Note: the PDK is modified. The flow below ran on ASAP7 with modified .lib files, in which the cells' delays, pin capacitances and power were randomly rescaled. The results are therefore not those of the original ASAP7. The other PDK files (.lef, .gds, wire RC) are unchanged.

--- src/rtl/tdm_synth_pkg.sv ---
// tdm_synth_pkg: shared constants, wave-select codes and FSM encoding for the TDM voice scheduler
//   D_W, VOICES, VOICES_BITS, PHASE_W, PIPE_LAT : datapath defaults
//   ACC_W    : mix accumulator width, sized so VOICES full-scale samples cannot overflow
//   WAVE_*   : wave-select codes carried on bram_wave
//   state_e  : scheduler FSM states
package tdm_synth_pkg;
    localparam int D_W         = 16;
    localparam int VOICES      = 4;
    localparam int VOICES_BITS = 2;
    localparam int PHASE_W     = 24;
    localparam int PIPE_LAT    = 2;
    localparam int ACC_W       = D_W + VOICES_BITS;

    localparam logic [1:0] WAVE_SIN = 2'd0;
    localparam logic [1:0] WAVE_TRI = 2'd1;
    localparam logic [1:0] WAVE_SQR = 2'd2;
    localparam logic [1:0] WAVE_SAW = 2'd3;

    typedef enum logic [1:0] {
        ST_IDLE,
        ST_ISSUE,
        ST_DRAIN,
        ST_OUTPUT
    } state_e;
endpackage

--- src/rtl/nco_bank.sv ---
// nco_bank: per-voice register file (fcw, wave, enable, optional gain) and phase accumulators
//   clk_i, rst_i        : clock, asynchronous active-high reset
//   cfg_*_i             : config write port, lands on the next edge
//   issue_i, slot_i     : advance the phase of voice slot_i this cycle
//   addr_o/wave_o/en_o  : lookup fields of voice slot_i (pre-update values)
//   gain_tag_i, gain_o  : gain of the voice whose sample is returning (VOICE_GAIN_EN only)
// Optional feature macro: VOICE_GAIN_EN
module nco_bank
    import tdm_synth_pkg::*;
(
    input  logic                   clk_i,
    input  logic                   rst_i,
    input  logic                   cfg_we_i,
    input  logic [VOICES_BITS-1:0] cfg_voice_i,
    input  logic [PHASE_W-1:0]     cfg_fcw_i,
    input  logic [1:0]             cfg_wave_i,
    input  logic                   cfg_en_i,
`ifdef VOICE_GAIN_EN
    input  logic [1:0]             cfg_gain_i,
    input  logic [VOICES_BITS-1:0] gain_tag_i,
    output logic [1:0]             gain_o,
`endif
    input  logic                   issue_i,
    input  logic [VOICES_BITS-1:0] slot_i,
    output logic [7:0]             addr_o,
    output logic [1:0]             wave_o,
    output logic                   en_o
);
    logic [PHASE_W-1:0] phase_q [VOICES];
    logic [PHASE_W-1:0] fcw_q   [VOICES];
    logic [1:0]         wave_q  [VOICES];
    logic [VOICES-1:0]  en_q;

    // A disabled voice restarts from phase 0 when it is next issued
    always_ff @(posedge clk_i or posedge rst_i) begin
        if (rst_i) begin
            for (int i = 0; i < VOICES; i++) begin
                phase_q[i] <= '0;
                fcw_q[i]   <= '0;
                wave_q[i]  <= '0;
            end
            en_q <= '0;
        end else begin
            if (cfg_we_i) begin
                fcw_q[cfg_voice_i]  <= cfg_fcw_i;
                wave_q[cfg_voice_i] <= cfg_wave_i;
                en_q[cfg_voice_i]   <= cfg_en_i;
            end
            if (issue_i)
                phase_q[slot_i] <= en_q[slot_i] ? phase_q[slot_i] + fcw_q[slot_i] : '0;
        end
    end

    assign addr_o = phase_q[slot_i][PHASE_W-1 -: 8];
    assign wave_o = wave_q[slot_i];
    assign en_o   = en_q[slot_i];

`ifdef VOICE_GAIN_EN
    logic [1:0] gain_q [VOICES];

    always_ff @(posedge clk_i or posedge rst_i) begin
        if (rst_i) begin
            for (int i = 0; i < VOICES; i++) gain_q[i] <= '0;
        end else if (cfg_we_i) begin
            gain_q[cfg_voice_i] <= cfg_gain_i;
        end
    end

    assign gain_o = gain_q[gain_tag_i];
`endif
endmodule

--- src/rtl/tdm_voice_scheduler.sv ---
// tdm_voice_scheduler: time-multiplexes one wavetable BRAM across VOICES NCO voices and mixes the results
//   sys_clk, sys_rst          : clock, asynchronous active-high reset
//   sample_tick               : starts a frame; ticks during a frame are dropped and flag overrun
//   cfg_we/voice/fcw/wave/en  : voice configuration write
//   cfg_gain                  : per-voice attenuation shift (VOICE_GAIN_EN only)
//   bram_addr/wave/chan/en    : lookup issued to the BRAM interface, one voice per ISSUE cycle
//   smp_in, smp_vld           : returned sample, PIPE_LAT cycles after its lookup
//   mix_out, mix_vld          : average of the frame's returned samples, 1-cycle strobe
//   busy, overrun             : frame in progress, sticky dropped-tick flag
// Optional feature macro: VOICE_GAIN_EN
module tdm_voice_scheduler
    import tdm_synth_pkg::*;
(
    input  logic                   sys_clk,
    input  logic                   sys_rst,
    input  logic                   sample_tick,
    input  logic                   cfg_we,
    input  logic [VOICES_BITS-1:0] cfg_voice,
    input  logic [PHASE_W-1:0]     cfg_fcw,
    input  logic [1:0]             cfg_wave,
    input  logic                   cfg_en,
    input  logic [1:0]             cfg_gain,
    output logic [7:0]             bram_addr,
    output logic [1:0]             bram_wave,
    output logic [VOICES_BITS-1:0] bram_chan,
    output logic                   bram_en,
    input  logic [D_W-1:0]         smp_in,
    input  logic                   smp_vld,
    output logic [D_W-1:0]         mix_out,
    output logic                   mix_vld,
    output logic                   busy,
    output logic                   overrun
);
    localparam int DCNT_W = $clog2(PIPE_LAT + 1);

    state_e                 state_q, state_d;
    logic [VOICES_BITS-1:0] slot_q, slot_d;
    logic [DCNT_W-1:0]      dcnt_q, dcnt_d;
    logic [ACC_W-1:0]       acc_q, acc_d;
    logic [PIPE_LAT-1:0]    vld_q;
    logic [7:0]             addr_q;
    logic [1:0]             wave_q;
    logic [VOICES_BITS-1:0] chan_q;
    logic [D_W-1:0]         mix_q;
    logic                   mix_vld_q, overrun_q;
    logic                   issue, out_en;
    logic [7:0]             nco_addr;
    logic [1:0]             nco_wave;
    logic                   nco_en;
    logic [D_W-1:0]         smp_val;

`ifdef VOICE_GAIN_EN
    logic [VOICES_BITS-1:0] tag_q [PIPE_LAT];
    logic [1:0]             gain;

    // Voice tag travels alongside the lookup so the returning sample picks up its own gain
    always_ff @(posedge sys_clk or posedge sys_rst) begin
        if (sys_rst) begin
            for (int i = 0; i < PIPE_LAT; i++) tag_q[i] <= '0;
        end else begin
            tag_q[0] <= bram_chan;
            for (int i = 1; i < PIPE_LAT; i++) tag_q[i] <= tag_q[i-1];
        end
    end

    assign smp_val = smp_in >> gain;
`else
    logic unused_gain;
    assign unused_gain = ^cfg_gain;
    assign smp_val     = smp_in;
`endif

    nco_bank u_nco (
        .clk_i       (sys_clk),
        .rst_i       (sys_rst),
        .cfg_we_i    (cfg_we),
        .cfg_voice_i (cfg_voice),
        .cfg_fcw_i   (cfg_fcw),
        .cfg_wave_i  (cfg_wave),
        .cfg_en_i    (cfg_en),
`ifdef VOICE_GAIN_EN
        .cfg_gain_i  (cfg_gain),
        .gain_tag_i  (tag_q[PIPE_LAT-1]),
        .gain_o      (gain),
`endif
        .issue_i     (issue),
        .slot_i      (slot_q),
        .addr_o      (nco_addr),
        .wave_o      (nco_wave),
        .en_o        (nco_en)
    );

    always_ff @(posedge sys_clk or posedge sys_rst) begin
        if (sys_rst) state_q <= ST_IDLE;
        else         state_q <= state_d;
    end

    always_comb begin
        state_d = (state_q == ST_IDLE)  ? (sample_tick ? ST_ISSUE : ST_IDLE) :
                  (state_q == ST_ISSUE) ? ((slot_q == VOICES_BITS'(VOICES - 1)) ? ST_DRAIN : ST_ISSUE) :
                  (state_q == ST_DRAIN) ? ((dcnt_q == DCNT_W'(PIPE_LAT - 1)) ? ST_OUTPUT : ST_DRAIN) :
                  ST_IDLE;
    end

    // Lookup fields are live only while issuing; otherwise the last issued values are held
    always_comb begin
        issue     = state_q == ST_ISSUE;
        out_en    = state_q == ST_OUTPUT;
        busy      = state_q != ST_IDLE;
        bram_en   = issue & nco_en;
        bram_addr = issue ? nco_addr : addr_q;
        bram_wave = issue ? nco_wave : wave_q;
        bram_chan = issue ? slot_q : chan_q;
    end

    // Returned samples count only when their slot was issued enabled; IDLE discards stragglers
    always_comb begin
        slot_d = issue ? slot_q + VOICES_BITS'(1) : '0;
        dcnt_d = (state_q == ST_DRAIN) ? dcnt_q + DCNT_W'(1) : '0;
        acc_d  = (state_q == ST_IDLE) ? '0 :
                 acc_q + ((smp_vld && vld_q[PIPE_LAT-1]) ? ACC_W'(smp_val) : '0);
    end

    always_ff @(posedge sys_clk or posedge sys_rst) begin
        if (sys_rst) begin
            slot_q    <= '0;
            dcnt_q    <= '0;
            acc_q     <= '0;
            vld_q     <= '0;
            addr_q    <= '0;
            wave_q    <= '0;
            chan_q    <= '0;
            mix_q     <= '0;
            mix_vld_q <= 1'b0;
            overrun_q <= 1'b0;
        end else begin
            slot_q    <= slot_d;
            dcnt_q    <= dcnt_d;
            acc_q     <= acc_d;
            vld_q     <= (vld_q << 1) | PIPE_LAT'(bram_en);
            addr_q    <= bram_addr;
            wave_q    <= bram_wave;
            chan_q    <= bram_chan;
            mix_q     <= out_en ? acc_q[ACC_W-1:VOICES_BITS] : mix_q;
            mix_vld_q <= out_en;
            overrun_q <= overrun_q | (sample_tick & busy);
        end
    end

    assign mix_out = mix_q;
    assign mix_vld = mix_vld_q;
    assign overrun = overrun_q;
endmodule

--- config.mk ---
export PLATFORM = asap7
export DESIGN_NAME = tdm_voice_scheduler
export DESIGN_NICKNAME = d
export VERILOG_FILES = /design/src/rtl/tdm_synth_pkg.sv /design/src/rtl/nco_bank.sv /design/src/rtl/tdm_voice_scheduler.sv
export SDC_FILE = /design/constraint.sdc
export NUM_CORES = 1
export LEC_CHECK = 0
export BUFFER_PORTS_ARGS = -buffer_cell BUFx2_ASAP7_75t_R
export CAP_MARGIN = 40
export CORE_MARGIN = 1
export CORE_UTILIZATION = 50
export CORNER = TC
export CTS_CLUSTER_DIAMETER = 40
export CTS_CLUSTER_SIZE = 10
export DETAILED_ROUTE_END_ITERATION = 12
export PLACE_DENSITY = 0.76
export SYNTH_ARGS = -nofsm -noshare
export SYNTH_HDL_FRONTEND = slang
export SYNTH_SLANG_ARGS = --single-unit
export TC_NLDM_LIB_FILES = /design/modified/asap7sc7p5t_AO_RVT_TT_nldm_211120.lib /design/modified/asap7sc7p5t_INVBUF_RVT_TT_nldm_220122.lib /design/modified/asap7sc7p5t_OA_RVT_TT_nldm_211120.lib /design/modified/asap7sc7p5t_SIMPLE_RVT_TT_nldm_211120.lib /design/modified/asap7sc7p5t_SEQ_RVT_TT_nldm_220123.lib
--- constraint.sdc ---
# times in ps, capacitances in fF
create_clock -name sys_clk -period 880 [get_ports sys_clk]
set_input_delay 132 -clock sys_clk [delete_from_list [all_inputs] [get_ports sys_clk]]
set_output_delay 132 -clock sys_clk [all_outputs]
set_load 3 [all_outputs]
--- asap7_excerpts/config.mk ---
# From asap7/config.mk (excerpt)
# A value set with ?= is a default, which the design's own settings replace.
export DONT_USE_CELLS          = *x1p*_ASAP7* *xp*_ASAP7*
export DONT_USE_CELLS          += SDF* ICG*
export IO_PLACER_H             ?= M4
export IO_PLACER_V             ?= M5
export PLACE_DENSITY ?= 0.60
export MIN_ROUTING_LAYER       ?= M2
export MIN_CLK_ROUTING_LAYER   ?= M4
export MAX_ROUTING_LAYER       ?= M7
--- asap7_excerpts/tech.lef ---
# From asap7/lef/asap7_tech_1x_201209.lef (excerpt)
LAYER M1
  TYPE ROUTING ;
  DIRECTION VERTICAL ;
  PITCH 0.036 ;
  WIDTH 0.018 ;
END M1
LAYER M2
  TYPE ROUTING ;
  DIRECTION HORIZONTAL ;
  WIDTH 0.018 ;
  PITCH 0.045 0.036 ;
END M2
LAYER M3
  TYPE ROUTING ;
  DIRECTION VERTICAL ;
  PITCH 0.036 ;
  WIDTH 0.018 ;
END M3
LAYER M4
  TYPE ROUTING ;
  DIRECTION HORIZONTAL ;
  PITCH 0.048 ;
  WIDTH 0.024 ;
END M4
LAYER M5
  TYPE ROUTING ;
  DIRECTION VERTICAL ;
  PITCH 0.048 ;
  WIDTH 0.024 ;
END M5
LAYER M6
  TYPE ROUTING ;
  DIRECTION HORIZONTAL ;
  PITCH 0.064 ;
  WIDTH 0.032 ;
END M6
LAYER M7
  TYPE ROUTING ;
  DIRECTION VERTICAL ;
  PITCH 0.064 ;
  WIDTH 0.032 ;
  TYPE ROUTING ;
  DIRECTION VERTICAL ;
END M7
# From asap7/lef/asap7sc7p5t_28_R_1x_220121a.lef (excerpt)
SITE asap7sc7p5t
  CLASS CORE ;
  SIZE 0.054 BY 0.270 ;
END asap7sc7p5t
--- asap7_excerpts/setRC.tcl ---
# From asap7/setRC.tcl (excerpt)
# kohm/um and fF/um, for estimates until the routed wires are extracted.
set_layer_rc -layer M2 -resistance 4.62311E-02 -capacitance 1.84542E-01
set_layer_rc -layer M3 -resistance 3.63251E-02 -capacitance 1.53955E-01
set_layer_rc -layer M4 -resistance 2.03083E-02 -capacitance 1.89434E-01
set_layer_rc -layer M5 -resistance 1.93005E-02 -capacitance 1.71593E-01
set_layer_rc -layer M6 -resistance 1.18619E-02 -capacitance 1.76146E-01
set_layer_rc -layer M7 -resistance 1.25311E-02 -capacitance 1.47030E-01
set_wire_rc -signal -resistance 3.23151E-02 -capacitance 1.73323E-01
set_wire_rc -clock -resistance 5.13971E-02 -capacitance 1.44549E-01
--- asap7_excerpts/modified/cells.lib ---
/* modified .lib (not the original values) */
/* An excerpt, not the whole library; the values are the modified ones that the flow read. It holds,
   for a selection of cell families, the type with the most total area after synthesis of the first
   run. Some cells of the worst setup path after layout of the first run are included. Some of that
   path's arcs have their delay table, with only the index points near the path's slews and loads.
   Where several tables fit an arc's edges, the slowest sets its delay; tables that set no delay on
   this path are left out. The other tables are samples, cut to their first index points. Units and
   nominal conditions, the same in each file, are given once. Everything else is left out. */
/* /design/modified/asap7sc7p5t_AO_RVT_TT_nldm_211120.lib (modified) */
library (asap7sc7p5t_AO_RVT_TT_nldm_211120) {
  delay_model : table_lookup;
  capacitive_load_unit (1,ff);
  leakage_power_unit : "1pW";
  time_unit : "1ps";
  voltage_unit : "1V";
  nom_voltage : 0.7;
  lu_table_template (delay_template_7x7_x1) {
    variable_1 : input_net_transition;
    variable_2 : total_output_net_capacitance;
  }
  cell (AO211x2_ASAP7_75t_R) {
    area : 0.23328;
    leakage_power () {
      value : 97.6378;
    }
    pin (Y) {
      direction : output;
      function : "(A1 * A2) + (B) + (C)";
      timing () {
        related_pin : "A1";
        timing_sense : positive_unate;
        timing_type : combinational;
        cell_rise (delay_template_7x7_x1) {
          index_1 ("5, 10, 20");
          index_2 ("1.44, 2.88");
          values ( \
            "29.5775, 33.8331", \
            "31.0784, 35.3589", \
            "34.403, 38.6587" \
          );
        }
      }
    }
    pin (A1) {
      direction : input;
      capacitance : 1.10368;
    }
    pin (A2) {
      direction : input;
      capacitance : 1.03992;
    }
    pin (B) {
      direction : input;
      capacitance : 1.00056;
    }
    pin (C) {
      direction : input;
      capacitance : 1.04904;
    }
  }
}
/* /design/modified/asap7sc7p5t_INVBUF_RVT_TT_nldm_220122.lib (modified) */
library (asap7sc7p5t_INVBUF_RVT_TT_nldm_211120) {
  lu_table_template (delay_template_7x7_x1) {
    variable_1 : input_net_transition;
    variable_2 : total_output_net_capacitance;
  }
  cell (BUFx10_ASAP7_75t_R) {
    area : 0.20412;
    pin (Y) {
      direction : output;
      function : "A";
      timing () {
        related_pin : "A";
        timing_sense : positive_unate;
        timing_type : combinational;
        cell_fall (delay_template_7x7_x1) {
          index_1 ("20, 40, 80, 160");
          index_2 ("92.16, 184.32");
          values ( \
            "39.7559, 60.5413", \
            "44.4554, 65.1886", \
            "52.0721, 72.7995", \
            "62.7312, 83.4907" \
          );
        }
      }
    }
    pin (A) {
      direction : input;
      capacitance : 1.17073;
    }
  }
  cell (BUFx2_ASAP7_75t_R) {
    area : 0.0729;
    leakage_power () {
      value : 54.5704;
    }
    pin (Y) {
      direction : output;
      function : "A";
    }
    pin (A) {
      direction : input;
      capacitance : 0.518251;
    }
  }
  cell (INVx1_ASAP7_75t_R) {
    area : 0.04374;
    leakage_power () {
      value : 25.5794;
    }
    pin (Y) {
      direction : output;
      function : "!A";
      timing () {
        related_pin : "A";
        timing_sense : negative_unate;
        timing_type : combinational;
        cell_rise (delay_template_7x7_x1) {
          index_1 ("40, 80, 160");
          index_2 ("0.72, 1.44");
          values ( \
            "14.7485, 19.4567", \
            "19.8188, 26.4359", \
            "26.8513, 36.0064" \
          );
        }
      }
    }
    pin (A) {
      direction : input;
      capacitance : 0.650924;
    }
  }
}
/* /design/modified/asap7sc7p5t_OA_RVT_TT_nldm_211120.lib (modified) */
library (asap7sc7p5t_OA_RVT_TT_nldm_211120) {
  lu_table_template (delay_template_7x7_x1) {
    variable_1 : input_net_transition;
    variable_2 : total_output_net_capacitance;
  }
  power_lut_template (power_template_7x7_x1) {
    variable_1 : input_transition_time;
    variable_2 : total_output_net_capacitance;
  }
  cell (OA21x2_ASAP7_75t_R) {
    area : 0.10206;
    leakage_power () {
      value : 65.7941;
    }
    pin (Y) {
      direction : output;
      function : "(A1 * B) + (A2 * B)";
      timing () {
        related_pin : "A1";
        timing_sense : positive_unate;
        timing_type : combinational;
        cell_rise (delay_template_7x7_x1) {
          index_1 ("10, 20, 40, 80");
          index_2 ("1.44, 2.88");
          values ( \
            "26.6109, 30.9477", \
            "30.5063, 34.7773", \
            "37.0764, 41.4398", \
            "46.1283, 50.609" \
          );
        }
      }
      internal_power () {
        related_pin : "B";
        when : "(!A1 * A2)";
        rise_power (power_template_7x7_x1) {
          index_1 ("5, 10, 20");
          index_2 ("1.44, 2.88");
          values ( \
            "0.327817, 0.343659", \
            "0.320828, 0.336192", \
            "0.312931, 0.320043" \
          );
        }
      }
    }
    pin (A1) {
      direction : input;
      capacitance : 0.665621;
    }
    pin (A2) {
      direction : input;
      capacitance : 0.701869;
    }
    pin (B) {
      direction : input;
      capacitance : 0.687185;
    }
  }
}
/* /design/modified/asap7sc7p5t_SIMPLE_RVT_TT_nldm_211120.lib (modified) */
library (asap7sc7p5t_SIMPLE_RVT_TT_nldm_211120) {
  lu_table_template (delay_template_7x7_x1) {
    variable_1 : input_net_transition;
    variable_2 : total_output_net_capacitance;
  }
  power_lut_template (power_template_7x7_x1) {
    variable_1 : input_transition_time;
    variable_2 : total_output_net_capacitance;
  }
  cell (AND2x2_ASAP7_75t_R) {
    area : 0.08748;
    leakage_power () {
      value : 56.9187;
    }
    pin (Y) {
      direction : output;
      function : "(A * B)";
    }
    pin (A) {
      direction : input;
      capacitance : 0.512326;
    }
    pin (B) {
      direction : input;
      capacitance : 0.557901;
    }
  }
  cell (AND3x1_ASAP7_75t_R) {
    area : 0.08748;
    pin (Y) {
      direction : output;
      function : "(A * B * C)";
      timing () {
        related_pin : "A";
        timing_sense : positive_unate;
        timing_type : combinational;
        cell_rise (delay_template_7x7_x1) {
          index_1 ("5, 10, 20");
          index_2 ("1.44, 2.88");
          values ( \
            "17.2094, 21.5433", \
            "18.1092, 22.3934", \
            "19.9557, 24.2821" \
          );
        }
      }
    }
    pin (A) {
      direction : input;
      capacitance : 0.62514;
    }
    pin (B) {
      direction : input;
      capacitance : 0.586196;
    }
    pin (C) {
      direction : input;
      capacitance : 0.585427;
    }
  }
  cell (FAx1_ASAP7_75t_R) {
    area : 0.20412;
    pin (CON) {
      direction : output;
      function : "(!A * !B) + (!A * !CI) + (!B * !CI)";
      timing () {
        related_pin : "A";
        timing_sense : negative_unate;
        timing_type : combinational;
        when : "(!B * CI)";
        cell_fall (delay_template_7x7_x1) {
          index_1 ("40, 80, 160");
          index_2 ("0.72, 1.44, 2.88");
          values ( \
            "23.2545, 28.0498, 36.9218", \
            "29.3549, 35.1493, 45.3974", \
            "37.5592, 45.1604, 57.805" \
          );
        }
      }
    }
    pin (SN) {
      direction : output;
      function : "(A * B * !CI) + (A * !B * CI) + (!A * B * CI) + (!A * !B * !CI)";
    }
    pin (A) {
      direction : input;
      capacitance : 2.33851;
    }
    pin (B) {
      direction : input;
      capacitance : 2.55579;
    }
    pin (CI) {
      direction : input;
      capacitance : 1.91291;
    }
  }
  cell (MAJx2_ASAP7_75t_R) {
    area : 0.13122;
    leakage_power () {
      value : 94.3877;
    }
    pin (Y) {
      direction : output;
      function : "(A * B) + (A * C) + (B * C)";
    }
    pin (A) {
      direction : input;
      capacitance : 0.764951;
    }
    pin (B) {
      direction : input;
      capacitance : 1.44347;
    }
    pin (C) {
      direction : input;
      capacitance : 1.22753;
    }
  }
  cell (NAND2x1_ASAP7_75t_R) {
    area : 0.08748;
    leakage_power () {
      value : 62.9525;
    }
    pin (Y) {
      direction : output;
      function : "(!A) + (!B)";
      timing () {
        related_pin : "A";
        timing_sense : negative_unate;
        timing_type : combinational;
        cell_rise (delay_template_7x7_x1) {
          index_1 ("5, 10, 20");
          index_2 ("0.72, 1.44, 2.88");
          values ( \
            "7.78283, 10.006, 14.3421", \
            "9.06937, 11.3655, 15.6871", \
            "11.813, 14.0659, 18.4411" \
          );
        }
      }
      internal_power () {
        related_pin : "B";
        rise_power (power_template_7x7_x1) {
          index_1 ("5, 10, 20");
          index_2 ("0.72, 1.44, 2.88");
          values ( \
            "0.35095, 0.36491, 0.376218", \
            "0.337143, 0.348081, 0.360733", \
            "0.323485, 0.331807, 0.344414" \
          );
        }
      }
    }
    pin (A) {
      direction : input;
      capacitance : 1.21793;
    }
    pin (B) {
      direction : input;
      capacitance : 1.21811;
    }
  }
  cell (NOR2x1_ASAP7_75t_R) {
    area : 0.08748;
    leakage_power () {
      value : 43.4933;
    }
    pin (Y) {
      direction : output;
      function : "(!A * !B)";
      timing () {
        related_pin : "A";
        timing_sense : negative_unate;
        timing_type : combinational;
        cell_rise (delay_template_7x7_x1) {
          index_1 ("10, 20, 40, 80");
          index_2 ("2.88, 5.76, 11.52");
          values ( \
            "23.3388, 36.724, 63.3923", \
            "26.6699, 40.0887, 66.8093", \
            "32.5476, 46.5345, 73.3182", \
            "41.0169, 57.5452, 86.0713" \
          );
        }
      }
    }
    pin (A) {
      direction : input;
      capacitance : 1.2517;
    }
    pin (B) {
      direction : input;
      capacitance : 1.27147;
    }
  }
  cell (OR2x2_ASAP7_75t_R) {
    area : 0.08748;
    leakage_power () {
      value : 115.643;
    }
    pin (Y) {
      direction : output;
      function : "(A) + (B)";
      timing () {
        related_pin : "A";
        timing_sense : positive_unate;
        timing_type : combinational;
        cell_rise (delay_template_7x7_x1) {
          index_1 ("5, 10");
          index_2 ("1.44, 2.88, 5.76");
          values ( \
            "18.877, 22.3191, 28.4765", \
            "20.6769, 24.1353, 30.2956" \
          );
        }
      }
    }
    pin (A) {
      direction : input;
      capacitance : 0.582725;
    }
    pin (B) {
      direction : input;
      capacitance : 0.598879;
    }
  }
  cell (TIEHIx1_ASAP7_75t_R) {
    area : 0.04374;
    leakage_power () {
      value : 0.394575;
    }
    pin (H) {
      direction : output;
      function : "1";
    }
  }
  cell (XNOR2x2_ASAP7_75t_R) {
    area : 0.16038;
    leakage_power () {
      value : 151.384;
    }
    pin (Y) {
      direction : output;
      function : "(A * B) + (!A * !B)";
      timing () {
        related_pin : "B";
        timing_sense : negative_unate;
        timing_type : combinational;
        when : "!A";
        cell_fall (delay_template_7x7_x1) {
          index_1 ("5, 10, 20");
          index_2 ("5.76, 11.52");
          values ( \
            "28.4213, 35.1149", \
            "29.3671, 36.0523", \
            "31.0841, 37.77" \
          );
        }
      }
    }
    pin (A) {
      direction : input;
      capacitance : 1.15746;
    }
    pin (B) {
      direction : input;
      capacitance : 1.11901;
    }
  }
}
/* /design/modified/asap7sc7p5t_SEQ_RVT_TT_nldm_220123.lib (modified) */
library (asap7sc7p5t_SEQ_RVT_TT_nldm_220123) {
  lu_table_template (delay_template_7x7) {
    variable_1 : input_net_transition;
    variable_2 : total_output_net_capacitance;
  }
  power_lut_template (passive_power_template_7x1) {
    variable_1 : input_transition_time;
  }
  cell (DFFASRHQNx1_ASAP7_75t_R) {
    area : 0.37908;
    leakage_power () {
      value : 167.362;
    }
    pin (QN) {
      direction : output;
      function : "IQN";
      timing () {
        related_pin : "CLK";
        timing_sense : non_unate;
        timing_type : rising_edge;
        cell_fall (delay_template_7x7) {
          index_1 ("5, 10");
          index_2 ("2.88, 5.76");
          values ( \
            "76.6264, 91.9356", \
            "78.5978, 93.9069" \
          );
        }
      }
    }
    pin (CLK) {
      direction : input;
      capacitance : 0.462899;
      internal_power () {
        when : "(!D * !RESETN * !SETN * !QN)";
        rise_power (passive_power_template_7x1) {
          index_1 ("5, 10");
          values ( \
            "0.528688, 0.522934" \
          );
        }
      }
    }
    pin (D) {
      direction : input;
      capacitance : 0.561679;
    }
    pin (RESETN) {
      direction : input;
      capacitance : 0.73979;
    }
    pin (SETN) {
      direction : input;
      capacitance : 1.07945;
    }
    ff (IQN,IQNN) {
      clear : "!SETN";
      clocked_on : "CLK";
      next_state : "!D";
      preset : "!RESETN";
    }
  }
}
The following results are with the modified .lib, not the original.
# == Cells and area after synthesis of the first run, for the excerpt's cell types ==
# synth_cells_by_type
lib_cell,n,total_area_um2
DFFASRHQNx1,260,98.561
NAND2x1,230,20.120
OA21x2,154,15.717
XNOR2x2,60,9.623
AO211x2,41,9.564
AND2x2,107,9.360
INVx1,129,5.642
BUFx2,74,5.395
NOR2x1,59,5.161
MAJx2,29,3.805
AND3x1,42,3.674
OR2x2,27,2.362
FAx1,1,0.204
TIEHIx1,1,0.044
other types (30),366,44.717
total,1580,233.951

# == Cell delays on the worst setup path of the routed design of the first run ==
# With extracted wires. A load is pins plus wire; the timer also models wire resistance, so a delay can differ from the table's value at that load.
# layout_launch
path_type,register to register
launch_clock_arrival_ps,63.8
# layout_arcs
lib_cell,arc,edges,wire_delay_in_ps,input_transition_ps,load_fF,arc_delay_ps
DFFASRHQNx1,CLK to QN,rise to fall,0.0,8.1,3.77,82.4
BUFx10,A to Y,fall to fall,0.3,51.6,150.28,33.8
OA211x2,A2 to Y,fall to fall,114.3,359.6,1.35,112.7
NOR2x1,A to Y,fall to rise,0.1,28.4,4.21,35.2
FAx1,A to CON,rise to fall,0.4,51.8,2.40,36.2
INVx1,A to Y,fall to rise,0.3,48.7,0.90,17.1
AND3x1,A to Y,rise to rise,0.1,19.1,1.75,20.7
OA31x2,A2 to Y,rise to rise,0.1,14.8,4.32,42.2
OA211x2,A1 to Y,rise to rise,0.9,32.1,2.51,43.6
OA31x2,A2 to Y,rise to rise,0.4,22.9,4.26,45.1
OA21x2,A1 to Y,rise to rise,0.8,31.1,1.38,33.9
XNOR2x2,B to Y,rise to fall,0.2,14.4,6.36,30.3
OAI22x1,B2 to Y,fall to rise,0.9,19.8,0.93,20.9
# layout_capture
arrival_time_ps,737.0
required_ps,912.0
setup_slack_ps,175.0

The following results are with the modified .lib, not the original.
==> flow_metrics.tcl, run 1 <==
set metrics [dict create \
    pin_count 84 \
    maxSlewHeadroom -0.231 \
    syn_inst 1580 \
    vias_per_cell 7.67 \
    path_delay_family "compound AO/OA/AOI/OAI gates" \
    total_power_w 0.00358 \
    p_leak_nw 88.7 \
    synth_area_um2 234 \
    rows 79 \
    avgSynthCellArea_um2 0.148 \
    peakVddDrop_mv 5.61 \
    ys_top_cells_by_area "DFFASRHQNx1 (42%), NAND2x1 (8.6%), OA21x2 (6.7%), XNOR2x2 (4.1%), AO211x2 (4.1%)" \
    drive_gt1_frac 0.351 \
    postCtsSetupBuffers 0 \
    powerDensity_nw_per_um2 13700 \
    grt_usage 0.0988 \
    fin_util 0.567 \
    synth_warnings 1 \
    grt_first_pass_wirelength_mm 7.29 \
    gr-total-overflow 0 \
    dieArea_um2 558 \
    fillers 2254 \
    cts_max_level 1 \
    synth.largest_area_cell "DFFASRHQNx1" \
    tritoncts "built" \
    finalCriticalPeriod_ps 705 \
    cts_resized 0 \
    wire_per_inst_um 2.27 \
    grt_pass1_vias 14000 \
    synth_top_cell_area_share 0.421 \
    fin_tns_setup_ps 0 \
    nNetsFinal 1933 \
    path_max_fanout 160 \
    tightest_slew_ps 394 \
    slew_violations 68 \
    cp.required_ps 912 \
    n_antenna_cell 0 \
    grt_max_degree 161 \
    skew_ps 9.48 \
    die_h_um 23.6 \
    rsz0062_at_grt "no" \
    power_switching_w 0.00119 \
    final_antenna_net_count 0 \
    clkSinkCount 260 \
    portBuffers 81 \
    clk_pin_slew_ps 8 \
    slowest_delay_ps 113 \
    min_path_type "reg -> reg" \
    clk_latency_ps 66 \
    clockBufferDepth 3 \
    synth_cell_types 44 \
    gp_congestion 0.613 \
    core-area_um2 461 \
    ctsHoldBuffers 0 \
    drt-pass1-iter-count 4 \
    power_frac_comb 0.606 \
    post-synth-top-count-cell "DFFASRHQNx1" \
    synth_commonest_cells "DFFASRHQNx1 (260), NAND2x1 (230), OA21x2 (154)" \
    path_cells "BUFx10 > OA211x2 > NOR2x1 > FAx1 > INVx1 > AND3x1 > OA31x2 > OA211x2 > OA31x2 > OA21x2 > XNOR2x2 > OAI22x1" \
    endpoint_kind "flip-flop" \
    cts_root_buffer "BUFx8" \
    violations "max-slew violations" \
    ys_ff_latch 260 \
    drc 0 \
    cp-start-kind "flip-flop" \
    pwr-share-seq 0.288 \
    r2r_slack_ps 175 \
    swShare 0.333 \
    cts_buffers 29 \
    arrival_ps 737 \
    dp_hpwl_mm 3.07 \
    routed_wl_mm 4.61 \
    start_util 0.508 \
    max_cap_viol_count 0 \
    crit_slowest_cell "OA211x2" \
    setup_violations 0 \
    worst-setup-path-type "reg -> reg" \
    num_vias 15600 \
    max_freq_ghz 1.42 \
    synthArstFlopShare 1.00 \
    synth_flop_cell "DFFASRHQNx1" \
    finalHoldViolCount 0 \
    die_w_um 23.6 \
    status "finished, violations left" \
    path_buf_inv 2 \
    drt_first_iter_violations 298 \
    min_period_over_period 0.801 \
    yosysSeqAreaShare 0.421 \
    p_int_w 0.00239 \
    syn2layout_area_growth_pct 11.6 \
    clkPwrFrac 0.107 \
]
stage by stage:
| step | hold slack [ps] | setup WS [ps] | area [µm²] | cells |
|---|---|---|---|---|
| 2_1_floorplan | 52.2 | 80.3 | 245 | 1839 |
| 3_3_place_gp | 53.0 | 270 | 250 | 2001 |
| 3_5_place_dp | 52.9 | 272 | 252 | 2007 |
| 4_1_cts | 52.7 | 262 | 261 | 2037 |
| 5_1_grt | 55.9 | 215 | 261 | 2037 |
| 6_report | 52.5 | 175 | 261 | 2037 |
cells in the final DEF (no fill, tap or decap), types with 4 or more instances in the layout:
| cell type | netlist | routed |
|---|---|---|
| AND3x1 | 42 | 42 |
| OR3x1 | 20 | 20 |
| AOI211x1 | 24 | 24 |
| AO221x1 | 4 | 4 |
| TIEHIx1 | 1 | 260 |
| AO32x1 | 4 | 4 |
| OA31x2 | 7 | 7 |
| INVx1 | 129 | 128 |
| AO21x1 | 72 | 72 |
| OA21x2 | 154 | 154 |
| AO22x1 | 17 | 17 |
| AO22x2 | 4 | 4 |
| NAND2x1 | 230 | 230 |
| XOR2x2 | 18 | 18 |
| OA211x2 | 71 | 71 |
| XNOR2x2 | 60 | 60 |
| AND4x1 | 13 | 13 |
| AOI21x1 | 18 | 18 |
| AO211x2 | 41 | 41 |
| BUFx2 | 74 | 81 |
| BUFx3 | 8 | 10 |
| OR4x1 | 10 | 10 |
| DFFASRHQNx1 | 260 | 260 |
| AND2x2 | 107 | 107 |
| OAI22x1 | 33 | 33 |
| MAJx2 | 29 | 29 |
| NOR2x1 | 59 | 59 |
| OAI21x1 | 15 | 15 |
| BUFx16f | 0 | 30 |
| OR2x2 | 27 | 27 |
power by group through the flow:
stage | registers (W) | logic [W] | clock network, W
after floorplan | 0.00103 | 0.00199 | 0
after global placement | 0.00104 | 0.00213 | 0
after detailed placement | 0.00104 | 0.00215 | 0
after CTS | 0.00103 | 0.00215 | 0.000386
after global routing | 0.00104 | 0.00223 | 0.000397
final | 0.00103 | 0.00217 | 0.000382
kinds of logic after synthesis:
logic type	after synthesis	synth area share
other	1	0.000187
and+or+nand+nor	514	0.195
DFF	260	0.421
AOI/OAI and AO/OA	475	0.256
adders and majority gates	30	0.0171
xor gates and xnor gates	78	0.0535
buffers and inverters	222	0.0569
layer usage:
metal  GRT usage  up-vias  share of wire  routed length [µm]
M7             0        -              0                   0
M6             0        0              0                   0
M5        0.0181        2          0.023                 105
M4        0.0216      101           0.11                 502
M3         0.201      925           0.49                2270
M2         0.243     8876           0.38                1740
M1             -     5713              -                   -
registers in the layout, summed over array words and instances (netlist names):
signal and cells:
state_q 2, addr_q 8, acc_q 18, mix_out 16, dcnt_q 2, overrun 1, u_nco.phase_q 96, vld_q 2
mix_vld 1, wave_q 2, chan_q 2, u_nco.fcw_q 96, slot_q 2, u_nco.en_q 4, u_nco.wave_q 8
layout make-up:
cell class                      instances  area, µm²  area share
Multi-Input combinational cell       1097        122       0.467
Tie cell                              260       11.4      0.0435
Sequential cell                       260       98.6       0.377
Inverter                              131       5.83      0.0223
Clock buffer                           29       8.86      0.0339
Tap cell                              158       4.61      0.0176
Clock inverter                          1      0.350     0.00134
Timing Repair Buffer                  101       9.58      0.0367
path summary, 6_finish.rpt:
kind / from / endpoint / cells past startpoint
setup / recovery: slot_q[0]$_DFF_PP0_ / u_nco.phase_q[90]$_DFFE_PP0P_ / 12
hold / removal: vld_q[0]$_DFF_PP0_ / vld_q[1]$_DFF_PP0_ / 1
setup reg to reg: slot_q[0]$_DFF_PP0_ / u_nco.phase_q[90]$_DFFE_PP0P_ / 12
hold reg to reg: vld_q[0]$_DFF_PP0_ / vld_q[1]$_DFF_PP0_ / 1
max in group asynchronous: sys_rst / u_nco.fcw_q[75]$_DFFE_PP0P_ / 3
min in group asynchronous: sys_rst / u_nco.phase_q[32]$_DFFE_PP0P_ / 2
No activity file was read; power rests on OpenSTA's default activity.
==> run 2, diff against run 1 <==
==> constraint.sdc (replaced) <==
# times in ps, capacitances in fF
create_clock -name sys_clk -period 730 [get_ports sys_clk]
set_input_delay 109.5 -clock sys_clk [delete_from_list [all_inputs] [get_ports sys_clk]]
set_output_delay 109.5 -clock sys_clk [all_outputs]
set_load 3 [all_outputs]
The following results are with the modified .lib, not the original.
==> run 2 against run 1 <==
Effect of this change:
- the flow still finishes with violations (max-slew violations)
- utilization shrank 0.10 points
- critical path depth is the same
- sequential cell count is the same
- clock power rose by 22%
- register-to-register slack worse by 88 ps
- final cell count about the same
- non-clock buffer count fell by 1
==> flow_metrics.tcl, run 2 (same netlist as run 1, synthesis figures left out) <==
set metrics [dict create \
    tritoncts "built" \
    drc 0 \
    finalCriticalPeriod_ps 643 \
    peakVddDrop_mv 6.39 \
    clockBufferDepth 3 \
    finalHoldViolCount 0 \
    start_util 0.508 \
    endpoint_kind "flip-flop" \
    gr-total-overflow 0 \
    skew_ps 10.2 \
    rsz0062_at_grt "no" \
    fillers 2254 \
    worst-setup-path-type "reg -> reg" \
    final_area_um2 261 \
    wire_per_inst_um 2.27 \
    path_max_fanout 160 \
    cp-start-kind "flip-flop" \
    clk_latency_ps 66 \
    grt_max_degree 187 \
    cts_buffers 29 \
    nNetsFinal 1932 \
    max_freq_ghz 1.56 \
    place_ws_ps 158 \
    layout_common_cells "DFFASRHQNx1 (260), TIEHIx1 (260), NAND2x1 (230)" \
    max_cap_viol_count 0 \
    drt_first_iter_violations 310 \
    dp_hpwl_mm 3.11 \
    die_h_um 23.6 \
    r2r_slack_ps 87 \
    fin_tns_setup_ps 0 \
    dieArea_um2 558 \
    portBuffers 81 \
    grt_first_pass_wirelength_mm 7.33 \
    violations "max-slew violations" \
    final_antenna_net_count 0 \
    min_period_over_period 0.881 \
    vias_per_cell 7.59 \
    pin_count 84 \
    rows 79 \
    syn2layout_area_growth_pct 11.4 \
    grt_pass1_vias 14200 \
    clkSinkCount 260 \
    gp_congestion 0.621 \
    maxSlewHeadroom -0.0629 \
    tightest_slew_ps 340 \
    grt_usage 0.0986 \
    arrival_ps 672 \
    cts_root_buffer "BUFx8" \
    postCtsSetupBuffers 0 \
    slew_violations 20 \
    p_leak_nw 88.4 \
    ctsHoldBuffers 0 \
    cts_max_level 1 \
    setup_violations 0 \
    cp.required_ps 760 \
    routed_wl_mm 4.62 \
    finalWorstSetupSlack_ps 87.1 \
    n_antenna_cell 0 \
    whs_ps 44.5 \
    powerDensity_nw_per_um2 16500 \
    reg_top3 "u_nco.fcw_q x96, u_nco.phase_q x96, acc_q x18" \
    status "finished, violations left" \
    die_w_um 23.6 \
    r2r.worst_path.cells 12 \
    min_path_type "in -> async" \
    num_vias 15500 \
    drive_gt1_frac 0.350 \
    core-area_um2 461 \
    drt-pass1-iter-count 4 \
    cts_resized 0 \
    clk_pin_slew_ps 7 \
    placed_area_um2 251 \
]
==> run 2: cell types whose count changed in the layout (fill, tap and decap cells not counted) <==
cell and delta:
BUFx10 +1, BUFx16f -2, BUFx3 +2, BUFx6f -2
CKINVDCx14 +1, CKINVDCx6p67 -1, INVx4 -1, INVx6 +1
==> run 2: per-layer routing <==
layer / wire length (µm) / vias up / global-route usage
M1: - / 5710 / -
M2: 1740 / 8780 / 0.243
M3: 2290 / 865 / 0.202
M4: 495 / 97 / 0.0211
M5: 99 / 0 / 0.0167
M6: 0 / 0 / 0
M7: 0 / - / 0
==> run 2: worst paths after layout <==
| path | startpoint | to |
|---|---|---|
| min | sys_rst | u_nco.wave_q[7]$_DFFE_PP0P_ |
| min reg2reg | vld_q[0]$_DFF_PP0_ | vld_q[1]$_DFF_PP0_ |
| max | slot_q[0]$_DFF_PP0_ | u_nco.phase_q[42]$_DFFE_PP0P_ |
| max in group asynchronous | sys_rst | u_nco.phase_q[58]$_DFFE_PP0P_ |
| min in group sys_clk | vld_q[0]$_DFF_PP0_ | vld_q[1]$_DFF_PP0_ |
| max reg2reg | slot_q[0]$_DFF_PP0_ | u_nco.phase_q[42]$_DFFE_PP0P_ |
==> run 2: cell type report <==
| type | count | area [µm²] | share of cell area |
|---|---|---|---|
| clock inverter | 1 | 0.408 | 0.00157 |
| clock buffer | 29 | 8.86 | 0.0340 |
| inverter | 131 | 5.86 | 0.0225 |
| tap | 158 | 4.61 | 0.0177 |
| tie | 260 | 11.4 | 0.0436 |
| sequential | 260 | 98.6 | 0.378 |
| timing repair buffer | 100 | 9.03 | 0.0346 |
| multi-input combinational | 1097 | 122 | 0.468 |
==> run 2: power by group <==
| part | switching [W] | internal [W] | leakage, nW |
|---|---|---|---|
| clock | 0.000167 | 0.000298 | 5.79 |
| combinational | 0.00117 | 0.00144 | 56.2 |
| sequential | 0.000107 | 0.00114 | 26.4 |
==> run 2: critical path, cell delays in order, from the launching register on <==
cell and delay (ps):
DFFASRHQNx1 83, BUFx10 38, OA211x2 89, NOR2x1 35, FAx1 38, INVx1 16, AND3x1 21, OA31x2 43
OA211x2 43, OA31x2 45, OA21x2 34, XNOR2x2 30, OAI22x1 22
==> run 2: stage by stage <==
step,std cells,total power (W),utilization
after floorplan,1839,0.00364,-
after global placement,2002,0.00382,0.543
after detailed placement,2006,0.00384,0.546
after CTS,2036,0.00431,0.566
after global routing,2036,0.00442,0.566
final,2036,0.00431,0.566
==> run 3, diff against run 2 <==
--- a/config.mk
+++ b/config.mk
@@ -14,6 +14,7 @@
 export CTS_CLUSTER_SIZE = 10
 export DETAILED_ROUTE_END_ITERATION = 12
 export PLACE_DENSITY = 0.76
+export RECOVER_POWER = 50
 export SYNTH_ARGS = -nofsm -noshare
 export SYNTH_HDL_FRONTEND = slang
 export SYNTH_SLANG_ARGS = --single-unit
The following results are with the modified .lib, not the original.
==> run 3 against run 2 <==
Effect of this change:
- the flow finishes with violations (max-capacitance violations, max-slew violations)
- critical endpoint unchanged
- via count barely moved
- sequential share of layout area is essentially flat
- sequential cell count unchanged
- setup slack better by 0.11 ps
- final cell count is the same
==> flow_metrics.tcl, run 3 (same netlist as run 1, synthesis figures left out) <==
set metrics [dict create \
    worst-setup-path-type "reg -> reg" \
    final_antenna_net_count 0 \
    maxSlewHeadroom -1.04 \
    core-area_um2 461 \
    die_w_um 23.6 \
    drive_gt1_frac 0.350 \
    powerDensity_nw_per_um2 16600 \
    drc 0 \
    pin_count 84 \
    gr-total-overflow 0 \
    gp_congestion 0.621 \
    clockBufferDepth 3 \
    power_switching_w 0.00144 \
    nNetsFinal 1932 \
    cts_resized 0 \
    max_freq_ghz 1.56 \
    drt_first_iter_violations 310 \
    max_cap_viol_count 2 \
    cts_root_buffer "BUFx8" \
    rsz0062_at_grt "no" \
    grt_first_pass_wirelength_mm 7.33 \
    postCtsSetupBuffers 0 \
    clk_latency_ps 66 \
    portBuffers 81 \
    rows 79 \
    syn2layout_area_growth_pct 11.3 \
    slew_violations 263 \
    p_int_w 0.00288 \
    num_vias 15500 \
    fin_util 0.565 \
    start_util 0.508 \
    fin_tns_setup_ps 0 \
    cts_max_level 1 \
    endpoint_kind "flip-flop" \
    grt_pass1_vias 14200 \
    die_h_um 23.6 \
    pwr-share-seq 0.289 \
    path_max_fanout 160 \
    cp-start-kind "flip-flop" \
    n_antenna_cell 0 \
    ctsHoldBuffers 0 \
    peakVddDrop_mv 6.39 \
    p_leak_nw 88.2 \
    finalCriticalPeriod_ps 643 \
    clkSinkCount 260 \
    vias_per_cell 7.59 \
    setup_violations 0 \
    tritoncts "built" \
    swShare 0.334 \
    layout_common_cells "DFFASRHQNx1 (260), TIEHIx1 (260), NAND2x1 (230)" \
    violations "max-capacitance violations, max-slew violations" \
    dp_hpwl_mm 3.11 \
    clkPwrFrac 0.108 \
    dieArea_um2 558 \
    grt_usage 0.0986 \
    min_period_over_period 0.881 \
    reg_top3 "u_nco.fcw_q x96, u_nco.phase_q x96, acc_q x18" \
    tightest_slew_ps 654 \
    arrival_ps 672 \
    power_frac_comb 0.603 \
    wire_per_inst_um 2.27 \
    status "finished, violations left" \
    cp.required_ps 760 \
    min_path_type "reg -> reg" \
    clk_pin_slew_ps 7 \
    whs_ps 53.6 \
    cts_buffers 29 \
    finalHoldViolCount 0 \
    drt-pass1-iter-count 4 \
    r2r_slack_ps 87 \
    routed_wl_mm 4.62 \
    grt_max_degree 187 \
    skew_ps 10.2 \
]
==> run 3: cell types whose count changed in the layout (fill, tap and decap cells not counted) <==
cell    delta
BUFx10     -1
BUFx2      +3
BUFx3      -2
INVx1      +1
INVx6      -1
==> run 3: metal layers <==
metal  share of wire  wire, µm  GRT usage
M5             0.021        97     0.0167
M7                 0         0          0
M2              0.38      1740      0.243
M6                 0         0          0
M3              0.50      2290      0.202
M4              0.11       490     0.0211
==> run 3: through the flow <==
| stage | power, W | instance area, µm² | setup WS, ps | instances |
|---|---|---|---|---|
| after global placement | 0.00382 | 250 | 166 | 2002 |
| final | 0.00432 | 261 | 87.2 | 2036 |
| after detailed placement | 0.00384 | 251 | 158 | 2006 |
| after CTS | 0.00431 | 261 | 146 | 2036 |
| after global routing | 0.00442 | 261 | 67.8 | 2036 |
| after floorplan | 0.00364 | 245 | 228 | 1839 |
==> run 3: final timing paths <==
check                                    startpoint                             to  cells after the start
worst max-delay path            slot_q[0]$_DFF_PP0_  u_nco.phase_q[42]$_DFFE_PP0P_                     12
worst min-delay path             vld_q[0]$_DFF_PP0_             vld_q[1]$_DFF_PP0_                      1
worst max register to register  slot_q[0]$_DFF_PP0_  u_nco.phase_q[42]$_DFFE_PP0P_                     12
worst min register to register   vld_q[0]$_DFF_PP0_             vld_q[1]$_DFF_PP0_                      1
max in group asynchronous                   sys_rst  u_nco.phase_q[58]$_DFFE_PP0P_                      3
min in group asynchronous                   sys_rst    u_nco.wave_q[7]$_DFFE_PP0P_                      2
==> run 3: critical path, cell delays in order (launching register included) <==
cell         delay, ps
DFFASRHQNx1         83
BUFx10              38
OA211x2             89
NOR2x1              35
FAx1                38
INVx1               16
AND3x1              21
OA31x2              43
OA211x2             43
OA31x2              45
OA21x2              34
XNOR2x2             30
OAI22x1             22
==> run 3: power by group through the flow <==
| stage | Combinational (W) | Clock, W | Sequential [W] |
|---|---|---|---|
| finish | 0.00260 | 0.000465 | 0.00125 |
| global placement | 0.00257 | 0 | 0.00125 |
| detailed placement | 0.00259 | 0 | 0.00125 |
| global route | 0.00269 | 0.000484 | 0.00125 |
| floorplan | 0.00240 | 0 | 0.00124 |
| CTS | 0.00260 | 0.000469 | 0.00124 |
==> run 3: final cells by class <==
type | instances | area [µm²]
Fill cell | 2254 | 200
Multi-Input combinational cell | 1097 | 122
Sequential cell | 260 | 98.6
Tie cell | 260 | 11.4
Clock buffer | 29 | 8.86
Timing Repair Buffer | 100 | 8.86
Inverter | 131 | 5.79
Tap cell | 158 | 4.61
Clock inverter | 1 | 0.408
